### config.mk
export PLATFORM = ihp-sg13g2
export DESIGN_NAME = rbm_vote_scheduler
export DESIGN_NICKNAME = d
export VERILOG_FILES = /design/src/rtl/rbm_vote_scheduler.sv
export SDC_FILE = /design/constraint.sdc
export NUM_CORES = 1
export LEC_CHECK = 0
export ABC_CLOCK_PERIOD_IN_PS = 8500
export BUFFER_PORTS_ARGS = -buffer_cell sg13g2_buf_2
export CAP_MARGIN = 10
export CORE_MARGIN = 35
export CORE_UTILIZATION = 35
export DETAILED_ROUTE_END_ITERATION = 7
export GPL_ROUTABILITY_DRIVEN = 0
export PLACE_DENSITY = 0.64
export SYNTH_ARGS = -nofsm -noshare
export SYNTH_HDL_FRONTEND = slang
export SYNTH_SLANG_ARGS = --single-unit
### constraint.sdc
create_clock -name clock -period 8.5 [get_ports clock]
set_clock_uncertainty 0.15 [all_clocks]
set_input_delay 0.425 -clock clock [delete_from_list [all_inputs] [get_ports clock]]
set_output_delay 0.425 -clock clock [all_outputs]
set_load 0.02 [all_outputs]
### src/rtl/rbm_vote_scheduler.sv
// Vote scheduler for repeated stochastic RBM inference passes: drives the layer chain,
// accumulates per-class votes, and picks the winner by count limit or by leader margin.

module rbm_vote_ctr #(
  parameter int unsigned count_bitlength = 12
) (
  input  logic                       clock,
  input  logic                       reset,
  input  logic                       i_clr,
  input  logic                       i_inc,
  output logic [count_bitlength-1:0] o_cnt
);
  logic [count_bitlength-1:0] r_cnt;

  // Saturate at all-ones so a long run never wraps a leader back to zero.
  always_ff @(posedge clock or posedge reset) begin
    if (reset)                      r_cnt <= '0;
    else if (i_clr)                 r_cnt <= '0;
    else if (i_inc && r_cnt != '1)  r_cnt <= r_cnt + 1'b1;
  end

  assign o_cnt = r_cnt;
endmodule

module rbm_vote_scheduler #(
  parameter int unsigned output_dim      = 10,
  parameter int unsigned count_bitlength = 12,
  parameter int unsigned idx_bitlength   = 4,
  parameter int unsigned iteration_num   = 100,
  parameter int unsigned min_iterations  = 10,
  parameter int unsigned margin          = 20
) (
  input  logic                                  clock,
  input  logic                                  reset,
  input  logic                                  in_valid,
  output logic                                  in_ready,
  output logic                                  layer_reset,
  output logic                                  layer_start,
  input  logic                                  layer_finish,
  input  logic [output_dim-1:0]                 layer_votes,
  output logic [output_dim*count_bitlength-1:0] vote_counts,
  output logic [idx_bitlength-1:0]              class_idx,
  output logic [9:0]                            iterations_done,
  output logic                                  early_exit,
  output logic                                  out_valid,
  input  logic                                  out_ready
);
  typedef enum logic [2:0] {S_IDLE, S_LRST, S_RUN, S_ACCUM, S_SCAN, S_DECIDE, S_DONE} state_t;

  state_t                                       r_state, w_state_nxt;
  logic [output_dim-1:0]                        r_votes;
  logic [output_dim-1:0][count_bitlength-1:0]   w_counts;
  logic [idx_bitlength-1:0]                     r_scan_idx, r_top_idx, r_class;
  logic [count_bitlength-1:0]                   r_top, r_second, w_scan_val;
  logic [9:0]                                   r_iters;
  logic                                         r_early, r_in_ready, r_layer_reset, r_layer_start, r_out_valid;
  logic                                         w_accept, w_scan_last, w_last_iter, w_margin_hit;

  assign w_accept    = (r_state == S_IDLE) && in_valid;
  assign w_scan_last = (r_scan_idx == idx_bitlength'(output_dim - 1));
  assign w_last_iter = (r_iters == 10'(iteration_num));
  assign w_margin_hit = (margin != 0) && (r_iters >= 10'(min_iterations)) &&
                        (32'(r_top - r_second) >= margin);

  genvar g;
  generate
    for (g = 0; g < output_dim; g++) begin : g_lane
      rbm_vote_ctr #(.count_bitlength(count_bitlength)) u_ctr (
        .clock (clock),
        .reset (reset),
        .i_clr (w_accept),
        .i_inc ((r_state == S_ACCUM) && r_votes[g]),
        .o_cnt (w_counts[g])
      );
    end
  endgenerate

  always_comb begin
    w_scan_val = '0;
    for (int i = 0; i < output_dim; i++)
      if (r_scan_idx == idx_bitlength'(i)) w_scan_val = w_counts[i];
  end

  always_ff @(posedge clock or posedge reset) begin
    if (reset) r_state <= S_IDLE;
    else       r_state <= w_state_nxt;
  end

  always_comb begin
    w_state_nxt = r_state;
    unique case (r_state)
      S_IDLE:   if (in_valid)     w_state_nxt = S_LRST;
      S_LRST:                     w_state_nxt = S_RUN;
      S_RUN:    if (layer_finish) w_state_nxt = S_ACCUM;
      S_ACCUM:                    w_state_nxt = S_SCAN;
      S_SCAN:   if (w_scan_last)  w_state_nxt = S_DECIDE;
      S_DECIDE: w_state_nxt = (w_last_iter || w_margin_hit) ? S_DONE : S_LRST;
      S_DONE:   if (out_ready)    w_state_nxt = S_IDLE;
      default:                    w_state_nxt = S_IDLE;
    endcase
  end

  // Handshake/control outputs are registered off the next state so they line up with it.
  always_ff @(posedge clock or posedge reset) begin
    if (reset) begin
      r_in_ready    <= 1'b1;
      r_layer_reset <= 1'b1;
      r_layer_start <= 1'b0;
      r_out_valid   <= 1'b0;
    end else begin
      r_in_ready    <= (w_state_nxt == S_IDLE);
      r_layer_reset <= (w_state_nxt != S_RUN);
      r_layer_start <= (w_state_nxt == S_RUN);
      r_out_valid   <= (w_state_nxt == S_DONE);
    end
  end

  always_ff @(posedge clock or posedge reset) begin
    if (reset) begin
      r_votes    <= '0;
      r_iters    <= '0;
      r_early    <= 1'b0;
      r_class    <= '0;
      r_scan_idx <= '0;
      r_top      <= '0;
      r_top_idx  <= '0;
      r_second   <= '0;
    end else begin
      unique case (r_state)
        S_IDLE: if (w_accept) begin
          r_iters <= '0;
          r_early <= 1'b0;
          r_class <= '0;
        end
        S_RUN: if (layer_finish) r_votes <= layer_votes;
        S_ACCUM: begin
          r_iters    <= r_iters + 10'd1;
          r_scan_idx <= '0;
        end
        S_SCAN: begin
          r_scan_idx <= r_scan_idx + 1'b1;
          if (r_scan_idx == '0) begin
            r_top     <= w_scan_val;
            r_top_idx <= '0;
            r_second  <= '0;
          end else if (w_scan_val > r_top) begin
            r_second  <= r_top;
            r_top     <= w_scan_val;
            r_top_idx <= r_scan_idx;
          end else if (w_scan_val > r_second) begin
            // An equal-to-top value lands here: lower index wins, margin collapses to 0.
            r_second  <= w_scan_val;
          end
        end
        S_DECIDE: begin
          r_class <= r_top_idx;
          r_early <= !w_last_iter && w_margin_hit;
        end
        default: ;
      endcase
    end
  end

  assign in_ready        = r_in_ready;
  assign layer_reset     = r_layer_reset;
  assign layer_start     = r_layer_start;
  assign out_valid       = r_out_valid;
  assign vote_counts     = w_counts;
  assign class_idx       = r_class;
  assign iterations_done = r_iters;
  assign early_exit      = r_early;
endmodule

; ---- Word-level counts from Yosys, hierarchy flattened
; Cells that the tools add are included.
[word_totals]
out_inout_bits = 139
wordCells = 168
reg_bits = 184
[classes]
mux = 50
n_addsub = 13
reduce_logical = 48
n_eq_ne = 30
magnitude_cmp = 4
[op_table]
columns = cell, count
row1 = $mux 12, 35
row2 = $add 12x1->12 const B, 10
row3 = $ne 12x12->1 const B, 10
row4 = $ge 32x5->1 const B, 1
row5 = $reduce_bool 2->1, 14
row6 = $gt 12x12->1, 2
row7 = $logic_and 1x1->1, 23
row8 = $pmux 3 s7, 1
row9 = $pmux 10 s2, 1
row10 = $eq 4x3->1 const B, 4
row11 = $pmux 4 s2, 2
row12 = $mux 3, 5
row13 = $sub 12x12->13, 1
row14 = $eq 3x3->1 const B, 4
row15 = $mux 4, 3
row16 = $add 10x1->10 const B, 1
row17 = $eq 10x7->1 const B, 1
row18 = $ge 10x4->1 const B, 1
row19 = $mux 10, 1
row20 = $reduce_and 2->1, 5
row21 = $eq 3x2->1 const B, 3
row22 = $eq 4x2->1 const B, 2
row23 = $eq 4x4->1 const B, 2
row24 = $logic_not 3->1, 2
row25 = 11 further kinds, 11

; ---- Depth between registers and ports, before layout
; Gate-level depths: netlist of the first run.
[logic_depth]
ltp_word = 15
mapped_depth = 18

; ---- Modules after synthesis
; From an unflattened synthesis of the first run, not the netlist that was laid out.
[hier_totals]
cells_unflattened = 1340
area_unflattened_um2 = 20868.2
[by_module_without_submodules]
columns = module, area_each_um2, cells_per_inst, n_inst
row1 = rbm_vote_ctr, 1099.5, 64, 10
row2 = rbm_vote_scheduler, 9872.9, 700, 1

; ---- Worst setup path before layout of the first run
; OpenSTA, ideal clock, no wires.
[synth_timing]
kind = reg-to-reg
from = register r_scan_idx[0]
to = register r_second[6]
setup_ns = 0.127
slack_ns = 6.281
path_buffers = 5
stages_incl_launch_ff = 17
t_arrival_ns = 1.942
path_cell_list = dfrbpq_1 buf_16 buf_16 mux2_1 nand2_1 nand3_1 or3_1 buf_2 a22oi_1 and4_1 and4_1 nor4_1 or4_1 buf_4 a21o_2 buf_8 o21ai_1
[synth_via]
elab_chain_len = 14
[synth_lines]
columns = item, line
row1 = start: declaration, 53  ; logic [idx_bitlength-1:0] r_scan_idx, r_top_idx, r_class;
row2 = start signal: assignment, 141  ; r_scan_idx <= r_scan_idx + 1'b1;
row3 = $logic_not 4->1, "81, 142"
row4 = $mux 12 (10 in a row), 81  ; if (r_scan_idx == idx_bitlength'(i)) w_scan_val = w_counts[i];
row5 = "$gt 12x12->1, or another cell as far along", 146  ; end else if (w_scan_val > r_top) begin
row6 = $reduce_bool 3->1 (no line) or $mux 12 (tied branches), -
row7 = $reduce_and 2->1 (no line) or $mux 12 (tied branches), -
row8 = end signal: assignment, 147  ; r_second <= r_top;
row9 = end signal: assignment, 152  ; r_second <= w_scan_val;
row10 = end: declaration, 54  ; logic [count_bitlength-1:0] r_top, r_second, w_scan_val;
; Parallel ways exist; a longest one is shown, timed or not. The select of a mux whose other input is x is not followed.
; A chain may end at the register's enable or synchronous reset.

; ---- Final worst setup path of the first run
[layout_timing]
from = register r_scan_idx[1]
to = register r_second[2]
; The elaborated chain is that of the path after synthesis.

==> results.md, run 1 <==
* Outcome: finished, violations left
* Failing checks: max-fanout violations
* Via count at about 11000
* Cells along the critical path: buf_1 > buf_1 > buf_1 > buf_1 > nor3_1 > a21o_1 > a221oi_1 > nand3_1 > nand2_1 > and4_1 > nand3_1 > o21ai_1 > and3_1 > buf_1 > buf_1 > a22oi_1 > o21ai_1
* H-tree levels at 5
* Initial drt markers at ~740
* DRT Pass-1 Iters at 4
* RSZ-0062 raised after global routing: no
* Critical path required time at ~8.6 ns
* Inst Count DP at 1486
* Cell row count at 63
* CTS Buffer Depth at 3
* Pins over their fanout limit at 1
* Startpoint types: flip-flop
* Mapped Area at slightly above 20000 um^2
* Die area at 97700 um^2
* Core Area at 57700 um^2
* Area Growth Syn to Fin at 12.1%
* WL final at 55900 um
* WL per Instance at approximately 36 um
* Die width at around 310 um
* CP Depth at 17
* Initial Utilization at 0.357
* Largest net degree at the start of global routing at 17
* Setup violators final at 0
* Most common cell after layout, fill and taps aside: dfrbpq_1
* Final setup TNS at 0 ns
* Clk pin slew, worst setup/hold paths at ~0.03 ns
* Max_slew headroom at 0.766
* Final Cycle Share at 0.401
* Post-synthesis sequential area ratio at 0.438
* WP buf/inv at 6
* Max IR drop VDD at between 2 and 2.5 mV
* Most used cell, CP: buf_1
* Net Count, Synth at roughly 1400
* CTS Buf Count at between 40 and 50
* Initial antenna violation count at 0
* Synth Instances at roughly 1300
* Commonest cells after routing, fill and taps aside: dfrbpq_1, nor2_1, buf_2, nand2_1, buf_1
* Max Fclk at just under 0.3 GHz
* Max_cap viols at 0
* Filler instances at 3656
* Final Non-Filler Cells at roughly 1500
* Critical path class: reg2reg
* Crit path DAT at 3.52 ns
* Clock root buffer: buf_8
* Synth Area per Inst at 15.3 um^2
* I/O Buffers at roughly 150
* Worst-Skew Late Latency at 0.40 ns
* CP Capture Type: flip-flop
* Worst R2R Path Depth at 17
* Hold path depth at 2
* Via density per instance at approximately 6.8
* Die Span Y at roughly 310 um
* Synth unique cells at 37
* Layout cell share with drive strength beyond 1 at 0.136
* Fin crit period at ~3.4 ns
* R2r setup slk at slightly above 5 ns
* Synth area leaders: dfrbpq_1, nor2_1, nand2_1
* First-pass GRT wire length at approximately 80000 um
* Yosys warns at 1
* DPL Wire Length at 45500 um
* Pwr Total at 3.10 mW
* Residual DRC at 0
* CTS tree: done
* Overflow after GRT at 0
* Critical Path Fanout Max at 8
* Synth top area share at 0.438
* Diode count at 0
* Crit-path slowest cell: nand3_1
* Worst path top cell family by delay: buffers and inverters
* Synth Register Bits at roughly 180
* Worst min-delay path class: in2reg
* Max incr delay on CP at between 0.2 and 0.3 ns
* Yosys top cell by area: dfrbpq_1
* Worst-Margin Slew at 0.588 ns
* Post-route ant nets at 0
* Final-report hold violation count at 0
* Nets@finish at around 1600
* I/O pin count at 154
* Pwr/cell area at approximately 130 nW/um^2
* Leakage at 2270 nW
* Sink Count at between 150 and 200
* Post-CTS sizing at 0
* N_taps at 0
* Vias in the first global route at 10400
* All-Layer GR Usage at 0.0733
* Post-layout util at 0.400
* Fin. max-slew vios at 0
Yosys cell counts (all sizes together):
master	n
a21o	12
a21oi	75
a221oi	28
a22oi	34
and2	26
and3	29
and4	12
buf	107
dfrbpq	184
inv	70
mux2	37
mux4	1
nand2	120
nand2b	14
nand3	86
nand3b	21
nand4	27
nor2	170
nor2b	35
nor3	31
nor4	19
o21ai	78
or2	7
or3	4
or4	4
xnor2	52
xor2	59
per-stage QoR:
stage | worst slack [ns] | hold WS [ns] | area [um^2]
4_1_cts | 5.18 | 0.0459 | 23100
3_3_place_gp | 5.31 | 0.135 | 21500
2_1_floorplan | 4.59 | 0.127 | 20600
6_report | 5.09 | 0.0864 | 23100
5_1_grt | 4.75 | 0.00948 | 23100
3_5_place_dp | 5.19 | 0.133 | 21500
kinds of logic (layout without fill, tap and decap cells):
group | Yosys count | count (layout) | synth area share
XOR/XNOR | 111 | 111 | 0.0782
AND/OR/NAND/NOR | 605 | 605 | 0.261
flip-flops | 184 | 184 | 0.438
buffers and inverters | 177 | 380 | 0.0763
AO/OA/AOI/OAI | 227 | 227 | 0.113
multiplexers | 38 | 38 | 0.0344
where the power goes:
group	internal (mW)	switching, mW	total [mW]
registers	1.35	0.116	1.47
clock network	0.562	0.283	0.847
logic	0.296	0.491	0.787
final cells by class:
| type | instances | area (um^2) | share of cell area |
|---|---|---|---|
| Clock inverter | 8 | 43.5 | 0.00189 |
| Timing Repair Buffer | 253 | 2130 | 0.0923 |
| Multi-Input combinational cell | 981 | 10000 | 0.434 |
| Sequential cell | 184 | 9010 | 0.390 |
| Clock buffer | 49 | 1500 | 0.0651 |
| Inverter | 70 | 381 | 0.0165 |
timing repair:
action                                  4_1_cts  5_1_grt
endpoints found under the setup margin        0        0
setup buffers                                 0        0
endpoints found under the hold margin         0        2
hold buffers                                  0        2
state kept, by name (all words and copies together), names as in the netlist:
signal and flops:
class_idx 4, early_exit 1, g_lane.u_ctr.o_cnt 120, in_ready 1, iterations_done 10, layer_reset 1, layer_start 1, out_valid 1
r_scan_idx 4, r_second 12, r_state 3, r_top 12, r_top_idx 4, r_votes 10
layer usage:
layer / track usage / part of all wire / vias to the layer above / routed length, um
Metal5: 0 / 0.00068 / - / 38
Metal4: 0.00206 / 0.055 / 8 / 3090
Metal3: 0.120 / 0.45 / 440 / 25400
Metal2: 0.177 / 0.49 / 4990 / 27300
Metal1: - / - / 5139 / -
worst paths after layout:
path | startpoint | end
worst min register to register | early_exit | early_exit
worst min-delay path | layer_votes[6] | r_votes[6]
worst max-delay path | r_scan_idx[1] | r_second[2]
worst max register to register | r_scan_idx[1] | r_second[2]
max in group asynchronous | reset | g_lane[4].u_ctr.o_cnt[3]
min in group asynchronous | reset | g_lane[7].u_ctr.o_cnt[8]
worst reg2reg max path: cells and delay by family, from the launching register on:
family / cells / stage delay, ns
AO/OA/AOI/OAI: 5 / 0.76
buffers and inverters: 6 / 1.13
flip-flops: 1 / 0.24
AND/OR/NAND/NOR: 6 / 0.99
Power figures use the tool's default switching activity.
==> run 2: changes to the inputs <==
Settings changed: ABC_CLOCK_PERIOD_IN_PS 8500 to 3600.
Clock period 8.5 ns to 3.6 ns, I/O delays scaled along.
==> results.md, run 2 (same netlist as run 1, synthesis figures left out) <==
* Outcome: finished, violations left (unchanged)
* Failing checks: max-fanout violations (unchanged)
* Max incr delay on CP at 0.35 ns (was 0.28 ns)
* Final worst-path setup slack at 0.531 ns (was 5.09 ns)
* Hold Worst Slack at 0.140 ns (was 0.0864 ns)
* Fin. max-slew vios at 0 (unchanged)
* Critical Path Fanout Max at 8 (unchanged)
* WP buf/inv at 5 (was 6)
* Worst-Margin Slew at 0.437 ns (was 0.588 ns)
* Worst Hold Path EP: early_exit (was r_votes[6])
* Die Span Y at 313 um (unchanged)
* Filler instances at 3580 (was 3656)
* First-pass GRT wire length at 81400 um (was 81200 um)
* Startpoint types: flip-flop (unchanged)
* Final setup TNS at 0 ns (unchanged)
* Critical R2R Capture: r_top[0] (was r_second[2])
* Post-CTS sizing at 0 (unchanged)
* Most used cell, CP: buf_1 (unchanged)
* Hold path depth at 2 (unchanged)
* Initial antenna violation count at 0 (unchanged)
* Final Cycle Share at 0.852 (was 0.401)
* Multi-input logic area at 10000 um^2 (unchanged)
* WL final at 56000 um (was 55900 um)
* Final-report hold violation count at 0 (unchanged)
* Clock root buffer: buf_8 (unchanged)
* R2r setup slk at 0.53 ns (was 5.09 ns)
* Die area at 97700 um^2 (unchanged)
* Die width at 313 um (unchanged)
* Crit path DAT at 3.17 ns (was 3.52 ns)
* CTS tree: done (unchanged)
* Largest net degree at the start of global routing at 17 (unchanged)
* Pins over their fanout limit at 1 (unchanged)
* Max Fclk at 0.326 GHz (was 0.293 GHz)
* Max FFs per register at 120 (unchanged)
* Cell row count at 63 (unchanged)
* N_taps at 0 (unchanged)
* DPL Wire Length at 45800 um (was 45500 um)
* WL per Instance at 35.9 um (was 36.2 um)
* Critical path required time at 3.70 ns (was 8.61 ns)
* Setup WS pre-CTS at 0.645 ns (was 5.19 ns)
* CP Capture Type: flip-flop (unchanged)
* Overflow after GRT at 0 (unchanged)
* Worst min-delay path class: reg2reg (was in2reg)
* Core Area at 57700 um^2 (unchanged)
* Max IR drop VDD at 12.2 mV (was 2.15 mV)
* I/O Buffers at 153 (unchanged)
* CTS Buffer Depth at 3 (unchanged)
* Cell area after layout at 23300 um^2 (was 23100 um^2)
* Initial drt markers at 756 (was 737)
* Pwr/cell area at 315 nW/um^2 (was 134 nW/um^2)
* Clk pin slew, worst setup/hold paths at 0.03 ns (about the same)
* Max_cap viols at 0 (unchanged)
* Initial Utilization at 0.357 (unchanged)
* Vias in the first global route at 10400 (about the same)
* Setup violators final at 0 (unchanged)
* Via count at 10600 (about the same)
* Nets@finish at 1570 (was 1554)
* Crit-path slowest cell: nand4_1 (was nand3_1)
* H-tree levels at 5 (unchanged)
* Area Growth Syn to Fin at 13.2% (was 12.1%)
* CTS Buf Count at 49 (unchanged)
* Worst path top cell family by delay: simple AND/OR/NAND/NOR gates (was buffers and inverters)
* Post-route ant nets at 0 (unchanged)
* Leakage at 2270 nW (about the same)
* Placed Area at 21500 um^2 (about the same)
* Most common cell after layout, fill and taps aside: dfrbpq_1 (unchanged)
* Commonest cells after routing, fill and taps aside: dfrbpq_1, nor2_1, buf_2, nand2_1, buf_1 (unchanged)
* Sink Count at 184 (unchanged)
* Max_slew headroom at 0.826 (was 0.766)
* All-Layer GR Usage at 0.0731 (was 0.0733)
* Residual DRC at 0 (unchanged)
* Worst-Skew Late Latency at 0.38 ns (was 0.40 ns)
* Worst R2R Path Depth at 15 (was 17)
* DRT Pass-1 Iters at 5 (was 4)
* Worst reg2reg startpoint: r_scan_idx[1] (unchanged)
* Critical path class: reg2reg (unchanged)
* Layout cell share with drive strength beyond 1 at 0.135 (was 0.136)
* Via density per instance at 6.81 (was 6.85)
* Diode count at 0 (unchanged)
* Register area at 9010 um^2 (unchanged)
* I/O pin count at 154 (unchanged)
* Setup crit start: r_scan_idx[1] (unchanged)
* RSZ-0062 raised after global routing: no (unchanged)
* Fin crit period at 3.07 ns (was 3.41 ns)
* Hold_sp: early_exit (was layer_votes[6])
* Cells along the critical path: buf_1 > buf_1 > mux2_1 > nand3_1 > nand4_1 > nor3_2 > xnor2_1 > nor4_1 > nand4_1 > nand2b_1 > and3_1 > buf_1 > buf_1 > buf_1 > o21ai_1 (was buf_1 > buf_1 > buf_1 > buf_1 > nor3_1 > a21o_1 > a221oi_1 > nand3_1 > nand2_1 > and4_1 > nand3_1 > o21ai_1 > and3_1 > buf_1 > buf_1 > a22oi_1 > o21ai_1)
run 2: cell types whose count changed in the layout (fill, tap and decap cells not counted):
cell           change
dlygate4sd3_1     +12
buf_1              +4
inv_1              -1
inv_2              +1
run 2: worst reg2reg max path: cells and delay by family (launching register included):
| family | cells | stage delay (ns) |
|---|---|---|
| xor+xnor | 1 | 0.11 |
| flops | 1 | 0.28 |
| simple gates | 7 | 1.25 |
| mux | 1 | 0.20 |
| buf+inv | 5 | 0.85 |
| compound gates | 1 | 0.11 |
run 2: area by class of cell:
class / count / share of cell area
Multi-Input combinational cell: 981 / 0.429
Clock inverter: 8 / 0.00187
Inverter: 70 / 0.0164
Clock buffer: 49 / 0.0645
Sequential cell: 184 / 0.387
Timing Repair Buffer: 269 / 0.101
run 2: timing repair:
| action | in CTS | in global routing |
|---|---|---|
| setup buffers | 0 | 0 |
| hold buffers | 14 | 0 |
| endpoints found under the hold margin | 19 | 0 |
run 2: worst max path at each step:
stage                  end  slack [ns]  depth (start not counted)
2_1_floorplan  r_second[6]        1.38                         16
3_3_place_gp      r_top[6]        0.66                         16
3_5_place_dp      r_top[0]        0.64                         15
4_1_cts           r_top[0]        0.62                         15
5_1_grt           r_top[6]        0.36                         15
6_report          r_top[0]        0.53                         15
run 2: per-stage QoR:
step,total power [mW],std cells,util
after detailed placement,5.33,1490,0.373
after global placement,5.31,1490,0.373
final,7.33,1561,0.404
after global routing,7.65,1561,0.404
after floorplan,4.94,1342,-
after CTS,7.33,1561,0.404
run 2: power by group:
group	switching, mW	total [mW]	internal, mW
Sequential	0.285	3.48	3.19
Clock	0.659	1.99	1.33
Combinational	1.16	1.87	0.707
Total	2.10	7.33	5.23
run 2: routing by layer:
metal   routed length [um]  part of all wire  track usage  vias up
Metal1                   -                 -            -     5175
Metal2               26800              0.48        0.170     5006
Metal3               25900              0.46        0.123      427
Metal4                3210             0.057      0.00417       18
Metal5                 103            0.0018            0        -
